**src/rtl/spifs_xip_seq.sv**
```systemverilog
// Execute-in-place read sequencer: turns a bus read into the SPI master register
// sequence (optional divider setup, TXD0/TXD1/CTL writes, wait for irq, RXD0 read).
module spifs_xip_seq #(
   parameter logic [7:0]  DIV_VAL     = 8'h01,
   parameter logic [15:0] TIMEOUT_CYC = 16'd4096
) (
   input  logic        clk_i,
   input  logic        rst_n_i,
   input  logic        req_valid_i,
   output logic        req_ready_o,
   input  logic [31:0] req_addr_i,
   output logic        rsp_valid_o,
   input  logic        rsp_ready_i,
   output logic [31:0] rsp_data_o,
   output logic        rsp_err_o,
   output logic        reg_wr_o,
   output logic        reg_rd_o,
   output logic [4:0]  reg_addr_o,
   output logic [31:0] reg_wdata_o,
   input  logic [31:0] reg_rdata_i,
   input  logic        reg_ack_i,
   input  logic        irq_i,
   output logic [4:0]  state_o
);

   typedef enum logic [4:0] {
      IDLE     = 5'h0,
      SPI_CSR  = 5'h1,
      WR_TXD0  = 5'h2,
      WR_TXD1  = 5'h3,
      WR_CTL   = 5'h4,
      WAIT_IRQ = 5'h5,
      RD_RXD0  = 5'h6,
      RSP      = 5'h7
   } state_t;

   typedef struct packed {
      logic        wr;
      logic        rd;
      logic [4:0]  addr;
      logic [31:0] data;
   } reg_cmd_t;

   state_t      state, state_nxt;
   logic [22:0] addr_q;
   logic        cfg_done;
   logic [15:0] wait_cnt;
   logic        accept, in_window, cnt_last;
   reg_cmd_t    cmd_nxt;

   assign accept    = (state == IDLE) && req_valid_i && req_ready_o;
   assign in_window = (req_addr_i[31:23] == 9'h080);
   assign cnt_last  = (wait_cnt == TIMEOUT_CYC - 16'd1);
   assign state_o   = state;

   // Register-port command presented while sitting in a given state.
   function automatic reg_cmd_t cmd_for(input state_t s, input logic [22:0] a);
      cmd_for = '0;
      case (s)
         SPI_CSR: cmd_for = '{wr: 1'b1, rd: 1'b0, addr: 5'h14, data: {24'h0, DIV_VAL}};
         WR_TXD0: cmd_for = '{wr: 1'b1, rd: 1'b0, addr: 5'h00, data: 32'h0};
         WR_TXD1: cmd_for = '{wr: 1'b1, rd: 1'b0, addr: 5'h04, data: {8'h03, 1'b0, a}};
         WR_CTL:  cmd_for = '{wr: 1'b1, rd: 1'b0, addr: 5'h10, data: 32'h0100_3540};
         RD_RXD0: cmd_for = '{wr: 1'b0, rd: 1'b1, addr: 5'h00, data: 32'h0};
         default: cmd_for = '0;
      endcase
   endfunction

   assign cmd_nxt = cmd_for(state_nxt, addr_q);

   always_comb begin
      state_nxt = state;
      case (state)
         IDLE:     if (accept) state_nxt = !in_window ? RSP : (cfg_done ? WR_TXD0 : SPI_CSR);
         SPI_CSR:  if (reg_ack_i) state_nxt = WR_TXD0;
         WR_TXD0:  if (reg_ack_i) state_nxt = WR_TXD1;
         WR_TXD1:  if (reg_ack_i) state_nxt = WR_CTL;
         WR_CTL:   if (reg_ack_i) state_nxt = WAIT_IRQ;
         WAIT_IRQ: begin
            if (irq_i)         state_nxt = RD_RXD0;
            else if (cnt_last) state_nxt = RSP;
         end
         RD_RXD0:  if (reg_ack_i) state_nxt = RSP;
         RSP:      if (rsp_ready_i) state_nxt = IDLE;
         default:  state_nxt = IDLE;
      endcase
   end

   // Outputs are registered from the next state so they line up with state_o.
   always_ff @(posedge clk_i or negedge rst_n_i) begin
      if (!rst_n_i) begin
         state       <= IDLE;
         cfg_done    <= 1'b0;
         wait_cnt    <= '0;
         addr_q      <= '0;
         req_ready_o <= 1'b0;
         rsp_valid_o <= 1'b0;
         rsp_err_o   <= 1'b0;
         rsp_data_o  <= '0;
         reg_wr_o    <= 1'b0;
         reg_rd_o    <= 1'b0;
         reg_addr_o  <= '0;
         reg_wdata_o <= '0;
      end else begin
         state       <= state_nxt;
         req_ready_o <= (state_nxt == IDLE);
         rsp_valid_o <= (state_nxt == RSP);
         {reg_wr_o, reg_rd_o, reg_addr_o, reg_wdata_o} <= cmd_nxt;
         wait_cnt    <= (state == WAIT_IRQ && state_nxt == WAIT_IRQ) ? wait_cnt + 16'd1 : '0;
         if (accept) begin
            addr_q     <= req_addr_i[22:0];
            rsp_data_o <= '0;
            rsp_err_o  <= !in_window;
         end
         if (state == SPI_CSR && reg_ack_i)
            cfg_done <= 1'b1;
         if (state == WAIT_IRQ && !irq_i && cnt_last) begin
            rsp_err_o  <= 1'b1;
            rsp_data_o <= '0;
         end
         if (state == RD_RXD0 && reg_ack_i) begin
            rsp_data_o <= reg_rdata_i;
            rsp_err_o  <= 1'b0;
         end
      end
   end

endmodule
```
**config.mk**
```make
export PLATFORM = asap7
export DESIGN_NAME = spifs_xip_seq
export DESIGN_NICKNAME = d
export VERILOG_FILES = /design/src/rtl/spifs_xip_seq.sv
export SDC_FILE = /design/constraint.sdc
export NUM_CORES = 1
export LEC_CHECK = 0
export ABC_AREA = 1
export BUFFER_PORTS_ARGS = -buffer_cell BUFx4_ASAP7_75t_R
export CAP_MARGIN = 5
export CELL_PAD_IN_SITES_DETAIL_PLACEMENT = 1
export CELL_PAD_IN_SITES_GLOBAL_PLACEMENT = 1
export CORE_UTILIZATION = 40
export CORNER = BC
export CTS_CLUSTER_DIAMETER = 5
export DETAILED_ROUTE_END_ITERATION = 8
export PLACE_DENSITY = 0.87
export SLEW_MARGIN = 5
export SYNTH_ARGS = -nofsm -noshare
export SYNTH_HDL_FRONTEND = slang
export SYNTH_SLANG_ARGS = --single-unit
```
**constraint.sdc**
```tcl
# times in ps, capacitances in fF
create_clock -name clk_i -period 340 [get_ports clk_i]
set_input_delay 51 -clock clk_i [delete_from_list [all_inputs] [get_ports clk_i]]
set_output_delay 51 -clock clk_i [all_outputs]
set_load 5 [all_outputs]
```
== Word level (Yosys, flattened, before mapping) ==
Cells that the tools add are included.

* Register bits after elaboration: 119
* Bits of input ports: 70
* Logic and storage cells: 61

* Add/subtract/negate cells: 1
* Eq/ne operators: 16
* Muxes and demuxes: 20
* Reductions and logical operators: 12

{| class="wikitable"
|+ Operator list
! operator !! count
|-
| $pmux W39 S5 || 1
|-
| $mux W32 || 3
|-
| $mux W5 || 9
|-
| $eq A5 B3 Y1 const B || 8
|-
| $pmux W5 S8 || 1
|-
| $eq A5 B2 Y1 const B || 4
|-
| $add A16 B1 Y16 const B || 1
|-
| $eq A16 B12 Y1 const B || 1
|-
| $mux W16 || 1
|-
| $eq A5 B1 Y1 const B || 2
|-
| $logic_not A5 Y1 || 2
|-
| $eq A9 B8 Y1 const B || 1
|-
| $logic_and A1 B1 Y1 || 7
|-
| $mux W1 || 3
|-
| $mux W3 || 1
|-
| $reduce_bool A3 Y1 || 1
|-
| $logic_not A1 Y1 || 2
|-
| $mux W2 || 1
|}

== Logic depth before layout (Yosys ltp) ==
Gate-level depths: netlist of the first run.

* Depth in word-level cells: 8
* Depth in mapped cells: 10
* Gate-level depth less buffers: 9

== Least setup slack after synthesis of the first run ==
No wires, ideal clock.

* Kind: reg2reg
* From: register wait_cnt[0]
* To: register rsp_data_o[10]
* Arrival: 203.0 ps
* Required time: 324.2 ps
* Path slack: 121.2 ps
* Stages on the path, launching flop included: 10
* Path buffers: 1
* Period minus slack after synthesis: 218.8 ps
* Cells stage by stage: DFFASRHQNx1 -> NOR2x2 -> NAND2x1 -> NOR2x2 -> NAND2x1 -> NOR2x2 -> NAND2x1 -> OAI21x1 -> BUFx6f -> OAI22x1

* Longest elaborated chain between the ends: 4

{| class="wikitable"
|+ Ends and longest elaborated chain
! what !! line !! source
|-
| start: declaration || 47 || <nowiki>logic [15:0] wait_cnt;</nowiki>
|-
| start signal: assignment || 109 || <nowiki>wait_cnt <= (state == WAIT_IRQ && state_nxt == WAIT_IRQ) ? wait_cnt + 16'd1 : '0;</nowiki>
|-
| $eq A16 B12 Y1 (*) || 53 || <nowiki>assign cnt_last = (wait_cnt == TIMEOUT_CYC - 16'd1);</nowiki>
|-
| $logic_and A1 B1 Y1 (*) || 117 || <nowiki>if (state == WAIT_IRQ && !irq_i && cnt_last) begin</nowiki>
|-
| $mux W32 || 117 ||
|-
| $mux W32 || 121 || <nowiki>if (state == RD_RXD0 && reg_ack_i) begin</nowiki>
|-
| end signal: assignment || 122 || <nowiki>rsp_data_o <= reg_rdata_i;</nowiki>
|-
| end: declaration || 14 || <nowiki>output logic [31:0] rsp_data_o,</nowiki>
|}

Mark *: on every way between the ends. The rest lies on a longest branch, timed or not.
A chain may end at the register's enable or synchronous reset.

== Worst setup path in the final report of the first run ==
* From: register state[1] (netlist: state_o[1])
* To: register wait_cnt[15]

* Longest elaborated chain between the ends: 8

{| class="wikitable"
|+ Ends and longest elaborated chain
! what !! line !! source
|-
| start: declaration || 44 || <nowiki>state_t state, state_nxt;</nowiki>
|-
| start signal: assignment || 105 || <nowiki>state <= state_nxt;</nowiki>
|-
| $logic_not A5 Y1 || 51, 73 ||
|-
| $logic_and A1 B1 Y1 (2 in a row) || 51 || <nowiki>assign accept = (state == IDLE) && req_valid_i && req_ready_o;</nowiki>
|-
| $mux W5 || 74 || <nowiki>IDLE: if (accept) state_nxt = !in_window ? RSP : (cfg_done ? WR_TXD0 : SPI_CSR);</nowiki>
|-
| $pmux W5 S8 || 73 || <nowiki>case (state)</nowiki>
|-
| $eq A5 B3 Y1 || 109 ||
|-
| $logic_and A1 B1 Y1 (*) || 109 ||
|-
| $mux W16 (*) || 109 ||
|}

Marked as above.

==> impl_metrics.csv, run 1 <==
group,metric,value,unit
run_status,status,"finished clean",
timing,slew_violations,0,
die,start_util,40.93,%
global_route,m3_usage,15.14,%
clocking,clock_path_buffers,2,
clocking,clk_latency,49,ps
synth,synth_cells,473,
timing,tightest_slew,240.7,ps
layout,final_core_utilization,53.18,%
power,power_density,21790,mW/mm²
global_route,grt_first_pass_wirelength,2.389,mm
routing,vias,4690,
timing,tns,0,ps
worst_hold_path,hold_class,"input pin to flip-flop",
synth,ys_seq_area_share,55.93,%
global_route,grt_pass1_vias,4630,
synth,syn_area,72.52,µm²
die,core,177.2,µm²
routing,dr.pass1.iters,3,
synth,ys_warn_count,1,
clocking,path_clk_slew,24,ps
synth,ys_ff_latch,107,
synth,synth_cell_types,28,
synth,synth_xor_area_share,2.654,%
global_route,m2_usage,17.84,%
global_route,grt_use_total,7.809,%
timing,maxSlewHeadroom,24.79,%
timing,finalHoldViolations,0,
routing,wl,1.499,mm
layout,syn_to_final_growth,29.92,%
timing,rsz0062_at_grt,"no",
timing,fin_ws,80.51,ps
die,ios,149,
routing,vias_per_cell,5.748,
synth,yosys.area_share.simple,17.51,%
timing,setup_viol,0,
timing,fin_skew,3.920,ps
timing,fin_crit,259.5,ps
placement,place_ws,87.00,ps
routing,antenna_left,0,
synth,synth_compound_area_share,13.07,%
setup_path,path_max_fanout,13,
layout,fin_area,94.22,µm²
synth,synth_comb_area_leader,"simple AND/OR/NAND/NOR gates",
setup_path,worstPathRequired,374,ps
synth,synth_adder_area_share,0,%
clocking,cts_buffers,9,
power,vdd.ir_drop.worst,0.004972,V
die,die_w,15.46,µm
synth,synth_top_area_cell,"DFFASRHQNx1",
placement,dp_hpwl,1.192,mm
clocking,root_buffer,"BUFx4",
power,p_leak,40.03,nW
clocking,cts_resized,0,
clocking,cts_sinks,107,
placement,place_area,92.19,µm²
power,power,0.002053,W
global_route,use_m4,2.804,%
routing,wl_per_cell,1.837,µm
clocking,h-tree-depth,3,
routing,drt-initial-drc-count,158,
die,rows,49,
clocking,cts_tree,"built",
setup_path,worst_setup_path_start_kind,"flip-flop",
setup_path,worstSetupPathType,"flip-flop to flip-flop",
synth,synth_top_area_share,55.93,%
clocking,hold_buffers,0,
placement,portBuffers,136,
placement,gp_congestion,0.5728,
setup_path,cp.arrival,294,ps
layout,antenna_cells,0,
run,cap_violations,0,
timing,fin_crit_sh,76.32,%
die,die_h,15.46,µm
global_route,busiest_layer,"M2",
global_route,grt_max_degree,108,
setup_path,end_kind,"flip-flop",
routing,drc,0,
die,die_area,239.1,µm²
layout,fin_nets,783,
clocking,cts_setup_buffers,0,
timing,timing.fmax,3854,MHz
layout,drive_gt1_share,26.88,%
global_route,grt-ovfl-total,0,
synth,synth.area.top_cells,"DFFASRHQNx1, NOR2x1, INVx1, OAI22x1, AO21x1",
synth,avgSynthCellArea,0.1533,µm²
## cell families after synthesis
| kind of cell | after synthesis |
|---|---|
| DFF | 107 |
| xor gates and xnor gates | 12 |
| and+or+nand+nor | 127 |
| AOI/OAI and AO/OA | 81 |
| other | 2 |
| buffers and inverters | 144 |
## registers in the layout (all words and copies together) (netlist names)
name,flops
rsp_valid_o,1
cfg_done,1
reg_wr_o,1
reg_rd_o,1
req_ready_o,1
addr_q,23
reg_addr_o,2
reg_wdata_o,25
state_o,3
rsp_data_o,32
rsp_err_o,1
wait_cnt,16
## where the power goes
part           switching (W)  internal (W)
combinational       0.000568      0.000409
sequential          0.000150      0.000655
clock               0.000158      0.000113
total               0.000876       0.00118
## worst max-delay path: stages (launching register included)
cell and delay [ps]:
DFFASRHQNx1 80, NOR2x1 25, NAND2x1 16, NAND2x1 12, OAI21x1 14, NAND3x1 10, AOI21x1 33, NAND2x2 33
AOI21x1 17
## per-stage QoR
stage | hold slack (ps) | cells
2_1_floorplan | 34.10 | 590
3_3_place_gp | 37.47 | 800
3_5_place_dp | 37.78 | 800
4_1_cts | 14.00 | 816
5_1_grt | 12.01 | 816
6_report | 15.21 | 816
## synthesized netlist by cell type, drive strengths merged
library cell / n
AND2: 2
AND3: 7
AND4: 1
AO21: 31
AOI21: 5
AOI211: 1
BUF: 29
DFFASRHQN: 107
INV: 115
NAND2: 26
NAND3: 7
NOR2: 77
OA21: 4
OAI21: 8
OAI22: 32
OR3: 1
OR4: 6
TIEHI: 1
TIELO: 1
XNOR2: 6
XOR2: 6
## routing by layer
layer	wire length (µm)	part of all wire, %
M2	577	38
M3	715	48
M4	148	9.9
M5	58	3.9
M6	0	0
M7	0	0
## cell type report
type,count,area (µm²)
timing repair buffer,141,14.32
inverter,115,5.147
tie,119,5.205
fill,1214,82.96
tap,98,2.858
sequential,107,40.56
multi-input combinational,220,24.10
clock inverter,3,0.5540
clock buffer,13,1.473
## path summary, 6_finish.rpt
| path | from | to | slack (ps) | cells after the start |
|---|---|---|---|---|
| worst max-delay path | state_o[1] | wait_cnt[15] | 81 | 8 |
| worst max register to register | state_o[1] | wait_cnt[15] | 81 | 8 |
| max in group asynchronous | rst_n_i | wait_cnt[12] | 246 | 1 |
| min in group asynchronous | rst_n_i | rsp_data_o[8] | 23 | 1 |
| worst min register to register | rsp_data_o[18] | rsp_data_o[18] | 38 | 1 |
| worst min-delay path | reg_rdata_i[4] | rsp_data_o[4] | 15 | 3 |
## cells in the final DEF, fill, tap and decap left out, drive strengths merged
master,synthesis,routed
NOR2,77,77
AO21,31,31
AOI211,1,1
NAND2,26,26
NAND3,7,7
OAI22,32,32
OAI21,8,8
AND3,7,7
AOI21,5,5
INV,115,117
BUF,29,154
AND2,2,2
TIEHI,1,107
XNOR2,6,6
OR3,1,1
TIELO,1,12
OR4,6,6
CKINVDC,0,1
DFFASRHQN,107,107
XOR2,6,6
AND4,1,1
OA21,4,4
(Power assumes the default switching activity.)
==> run 2: changes to the inputs <==
--- a/config.mk
+++ b/config.mk
@@ -10,11 +10,11 @@
 export CAP_MARGIN = 5
 export CELL_PAD_IN_SITES_DETAIL_PLACEMENT = 1
 export CELL_PAD_IN_SITES_GLOBAL_PLACEMENT = 1
-export CORE_UTILIZATION = 40
+export CORE_UTILIZATION = 39
 export CORNER = BC
 export CTS_CLUSTER_DIAMETER = 5
 export DETAILED_ROUTE_END_ITERATION = 8
-export PLACE_DENSITY = 0.87
+export PLACE_DENSITY = 0.89
 export SLEW_MARGIN = 5
 export SYNTH_ARGS = -nofsm -noshare
 export SYNTH_HDL_FRONTEND = slang
==> constraint.sdc (replaced) <==
# times in ps, capacitances in fF
create_clock -name clk_i -period 230 [get_ports clk_i]
set_input_delay 34.5 -clock clk_i [delete_from_list [all_inputs] [get_ports clk_i]]
set_output_delay 34.5 -clock clk_i [all_outputs]
set_load 5 [all_outputs]
==> run 2 against run 1 <==
- via count is 9.8% higher
- first-iteration DRC count down 42%
- clock power grew 55%
- sequential power is 44% higher
- count of clock-buffer cells in the layout fell by 1
- global-route usage rose by 1.0 points
- cell count is 9.6% higher
- clock skew decreased by 0.37 ps
- critical path type unchanged
- largest power group unchanged
==> impl_metrics.csv, run 2 (synthesized netlist as in run 1, its figures left out) <==
group,metric,value,unit
layout,syn_to_final_growth,38.48,%
clocking,clk_latency,50,ps
die,rows,50,
die,die_w,15.64,µm
die,core,183.7,µm²
timing,maxSlewHeadroom,55.77,%
timing,finalHoldViolations,0,
placement,dp_hpwl,1.233,mm
clocking,cts_tree,"built",
clocking,cts_buffers,9,
routing,vias,5151,
routing,wl,1.753,mm
run,cap_violations,0,
power,power_density,31540,mW/mm²
routing,vias_per_cell,5.762,
clocking,cts_sinks,107,
setup_path,worst_setup_path_start_kind,"flip-flop",
setup_path,cp.arrival,259,ps
layout,final_core_utilization,54.67,%
layout,layout_commonest_cell,"BUFx4",
routing,drt-initial-drc-count,91,
layout,largest-register,"rsp_data_o",
setup_path,end_kind,"flip-flop",
placement,gp_congestion,0.5559,
clocking,root_buffer,"BUFx4",
routing,wl_per_cell,1.961,µm
timing,slew_violations,0,
routing,dr.pass1.iters,4,
clocking,clock_path_buffers,2,
global_route,grt_max_degree,64,
layout,layout_common_cells,"BUFx4, INVx1, DFFASRHQNx1, TIEHIx1, NOR2x1",
clocking,h-tree-depth,3,
timing,tns,0,ps
global_route,grt_first_pass_wirelength,2.741,mm
timing,fin_skew,3.547,ps
die,die_h,15.64,µm
global_route,grt_pass1_vias,5258,
timing,timing.fmax,4464,MHz
timing,fin_crit_sh,97.40,%
power,p_leak,45.40,nW
layout,largest_register_ffs,32,
global_route,grt_use_total,8.856,%
routing,antenna_left,0,
timing,tightest_slew,141.6,ps
power,vdd.ir_drop.worst,0.006414,V
die,ios,149,
clocking,path_clk_slew,23,ps
timing,setup_viol,0,
layout,fin_nets,859,
routing,drc,0,
placement,portBuffers,136,
worst_hold_path,hold_class,"input pin to flip-flop",
timing,fin_crit,224.0,ps
global_route,grt-ovfl-total,0,
setup_path,path_max_fanout,7,
die,die_area,244.5,µm²
setup_path,worstPathRequired,265,ps
die,start_util,39.48,%
setup_path,worstSetupPathType,"flip-flop to flip-flop",
run_status,status,"finished clean",
layout,top_regs,"rsp_data_o: 32 flops, reg_wdata_o: 25 flops, addr_q: 23 flops",
layout,drive_gt1_share,34.01,%
layout,antenna_cells,0,
==> run 2: cell count changes in the layout (fill, tap and decap cells not counted) <==
cell,delta
NAND2x2,+1
BUFx4f,+1
BUFx3,+13
BUFx2,+54
INVx3,+2
BUFx12,+1
BUFx6f,+6
NAND2x1,-1
CKINVDCx6p67,-1
==> run 2: report_power, final <==
group	switching (W)	internal [W]	total, W
Clock	0.000237	0.000184	0.000421
Sequential	0.000190	0.000967	0.00116
Combinational	0.000910	0.000680	0.00159
Total	0.00134	0.00183	0.00317
==> run 2: cell type report <==
type / instances / area, µm²
Tap cell: 100 / 2.916
Timing Repair Buffer: 217 / 20.53
Tie cell: 119 / 5.205
Fill cell: 1283 / 83.28
Multi-Input combinational cell: 220 / 24.16
Clock buffer: 12 / 1.560
Clock inverter: 4 / 0.3499
Inverter: 115 / 5.147
Sequential cell: 107 / 40.56
==> run 2: per-layer routing <==
layer,wire [µm],global-route usage [%],vias up
M1,-,-,1929
M2,548,17.52,2815
M3,950,19.58,335
M4,178,2.995,72
M5,76,2.980,0
M6,0,0,0
M7,0,0,-
==> run 2: timing repair <==
item / in CTS / in global routing
gates cloned: 0 / 2
hold endpoints to repair: 52 / 8
setup buffers: 2 / 4
pin swaps: 1 / 1
setup endpoints to repair: 13 / 30
resized for setup: 0 / 4
hold buffers: 52 / 4
==> run 2: metrics by stage <==
step,std cells,total power [W],hold slack [ps],area [µm²],setup WS (ps)
floorplan,590,0.002240,17.60,77.64,11.20
global placement,814,0.002668,37.30,93.59,0.3903
detailed placement,814,0.002695,37.61,93.59,-3.610
CTS,884,0.003154,0.01397,99.52,1.234
global route,894,0.003270,0.6825,100.4,-5.667
finish,894,0.003168,3.528,100.4,5.988
==> run 2: path summary, 6_finish.rpt <==
check                         startpoint              to  slack [ps]  depth (start not counted)
setup / recovery             wait_cnt[0]  rsp_data_o[27]           6                          9
hold / removal                 reg_ack_i        cfg_done           4                          2
setup reg to reg             wait_cnt[0]  rsp_data_o[27]           6                          9
hold reg to reg            rsp_data_o[6]   rsp_data_o[6]          38                          1
max in group asynchronous        rst_n_i     wait_cnt[6]         136                          3
min in group asynchronous        rst_n_i   rsp_data_o[4]           6                          2
==> run 2: worst max-delay path, stage by stage (launching register included) <==
cell and delay, ps:
DFFASRHQNx1 55, NOR2x2 14, NAND2x1 16, NOR2x2 14, NAND2x2 15, NOR2x2 13, NAND2x1 13, OAI21x1 25
BUFx3 29, OAI22x1 11
==> run 3: changes to the inputs <==
--- a/config.mk
+++ b/config.mk
@@ -6,7 +6,7 @@
 export NUM_CORES = 1
 export LEC_CHECK = 0
 export ABC_AREA = 1
-export BUFFER_PORTS_ARGS = -buffer_cell BUFx4_ASAP7_75t_R
+export BUFFER_PORTS_ARGS = -buffer_cell BUFx2_ASAP7_75t_R
 export CAP_MARGIN = 5
 export CELL_PAD_IN_SITES_DETAIL_PLACEMENT = 1
 export CELL_PAD_IN_SITES_GLOBAL_PLACEMENT = 1
@@ -15,6 +15,7 @@
 export CTS_CLUSTER_DIAMETER = 5
 export DETAILED_ROUTE_END_ITERATION = 8
 export PLACE_DENSITY = 0.89
+export REMOVE_ABC_BUFFERS = 1
 export SLEW_MARGIN = 5
 export SYNTH_ARGS = -nofsm -noshare
 export SYNTH_HDL_FRONTEND = slang
==> run 3 against run 2 <==
- setup slack better by 0.59 ps
- die area stayed put
- clock power is 10% lower
- non-clock buffer count stayed put
- core utilization is 2.3 points lower
- cell count stayed put
- power is 5.8% lower
- critical endpoint is now reg_addr_o[4]
- largest cell class unchanged
==> impl_metrics.csv, run 3 (synthesized netlist as in run 1, its figures left out) <==
group,metric,value,unit
clocking,cts_sinks,107,
clocking,cts_buffers,9,
routing,antenna_left,0,
clocking,cts_tree,"built",
timing,fin_crit,223.4,ps
layout,layout_common_cells,"BUFx2, INVx1, DFFASRHQNx1, TIEHIx1, NOR2x1",
die,start_util,39.48,%
global_route,grt-ovfl-total,0,
die,die_area,244.5,µm²
layout,fin_nets,859,
die,ios,149,
layout,drive_gt1_share,34.01,%
setup_path,worst_setup_path_start_kind,"flip-flop",
global_route,m3_usage,18.80,%
global_route,grt_pass1_vias,5246,
layout,final_core_utilization,52.40,%
routing,dr.pass1.iters,3,
setup_path,critPathLaunch,"state_o[0]",
run_status,status,"finished clean",
setup_path,r2r_setup_slack,7,ps
die,core,183.7,µm²
routing,drc,0,
global_route,grt_use_total,8.436,%
clocking,root_buffer,"BUFx4",
setup_path,worstPathRequired,268,ps
global_route,grt_first_pass_wirelength,2.625,mm
setup_path,ff2ff_path_depth,10,
timing,whs,2.737,ps
timing,fin_crit_sh,97.14,%
timing,rsz0062_at_grt,"yes",
die,die_h,15.64,µm
routing,vias_per_cell,5.742,
clocking,clock_path_buffers,2,
power,vdd.ir_drop.worst,0.006984,V
setup_path,r2r-start,"state_o[0]",
timing,slew_violations,0,
setup_path,path_max_fanout,7,
layout,syn_to_final_growth,32.73,%
placement,gp_congestion,0.5414,
power,p_leak,41.15,nW
timing,maxSlewHeadroom,56.68,%
global_route,grt_max_degree,47,
clocking,path_clk_slew,23,ps
routing,vias,5133,
layout,largest-register,"rsp_data_o",
global_route,m2_usage,16.11,%
timing,setup_viol,0,
layout,largest_register_ffs,32,
setup_path,reg2reg_to,"reg_addr_o[4]",
layout,layout_commonest_cell,"BUFx2",
setup_path,end_kind,"flip-flop",
layout,antenna_cells,0,
global_route,busiest_layer,"M3",
timing,fin_skew,3.809,ps
timing,timing.fmax,4476,MHz
routing,wl_per_cell,1.832,µm
worst_hold_path,hold_class,"input pin to flip-flop",
routing,wl,1.638,mm
timing,finalHoldViolations,0,
setup_path,worstSetupPathType,"flip-flop to flip-flop",
placement,dp_hpwl,1.167,mm
clocking,clk_latency,50,ps
routing,drt-initial-drc-count,79,
layout,top_regs,"rsp_data_o: 32 flops, reg_wdata_o: 25 flops, addr_q: 23 flops",
run,cap_violations,0,
timing,tightest_slew,138.6,ps
power,power_density,31010,mW/mm²
setup_path,cp.arrival,261,ps
placement,portBuffers,136,
die,die_w,15.64,µm
setup_path,cp-endpoint,"reg_addr_o[4]",
die,rows,50,
clocking,h-tree-depth,3,
global_route,use_m4,3.220,%
==> run 3: changes by cell type in the layout (fill, tap and decap cells not counted) <==
cell | previous run | this run
BUFx12 | 2 | 0
BUFx2 | 56 | 195
BUFx3 | 18 | 16
BUFx4 | 145 | 9
BUFx4f | 1 | 0
BUFx6f | 6 | 8
INVx3 | 3 | 1
INVx4 | 1 | 2
INVx5 | 2 | 3
==> run 3: what timing repair did <==
action | CTS | global route
setup buffers | 0 | 5
hold endpoints to repair | 78 | 1
resized for setup | 0 | 1
hold buffers | 56 | 1
setup endpoints to repair | 0 | 46
==> run 3: stage by stage <==
stage	instances	worst slack, ps	TNS [ps]	area (µm²)	total power [W]
4_1_cts	888	0.4041	0	95.57	0.002966
3_5_place_dp	816	3.838	0	89.86	0.002579
6_report	894	6.579	0	96.26	0.002985
5_1_grt	894	-1.873	-5.576	96.26	0.003087
2_1_floorplan	561	-172.4	-7481	75.01	0.002194
3_3_place_gp	816	8.444	0	89.86	0.002551
==> run 3: per-layer routing <==
layer  part of all wire [%]  wire length, µm  vias to the layer above
M7                        0                0                        -
M5                      5.0               82                        0
M2                       32              522                     2802
M6                        0                0                        0
M4                      9.9              162                       93
M3                       53              871                      309
M1                        -                -                     1929
==> run 3: worst min path at each step <==
| stage | startpoint | endpoint | slack (ps) | cells after the start |
|---|---|---|---|---|
| finish | irq_i | state_o[1] | 3 | 3 |
| global route | irq_i | state_o[1] | 2 | 3 |
| CTS | reg_ack_i | cfg_done | 0.3 | 2 |
| detailed placement | rsp_data_o[10] | rsp_data_o[10] | 38 | 1 |
| global placement | rsp_data_o[19] | rsp_data_o[19] | 38 | 1 |
| floorplan | rst_n_i | addr_q[0] | 18 | 0 |
==> run 3: power breakdown <==
part	internal, W	switching [W]
clock	0.000139	0.000239
combinational	0.000547	0.000909
sequential	0.000967	0.000184
total	0.00165	0.00133
==> run 3: cell type report <==
cell class	count	area, µm²
Fill cell	1289	87.45
Tap cell	100	2.916
Inverter	115	5.147
Timing Repair Buffer	217	16.64
Clock inverter	4	0.3937
Clock buffer	12	1.239
Multi-Input combinational cell	220	24.16
Sequential cell	107	40.56
Tie cell	119	5.205
==> run 3: critical path: stages, from the launching register on <==
cell and delay [ps]:
DFFASRHQNx1 42, BUFx3 24, INVx4 11, NAND2x2 11, NOR2x2 18, NAND2x1 18, NAND3x1 25, NOR2x2 21
NOR2x2 12, NAND2x1 12, NAND2x1 14
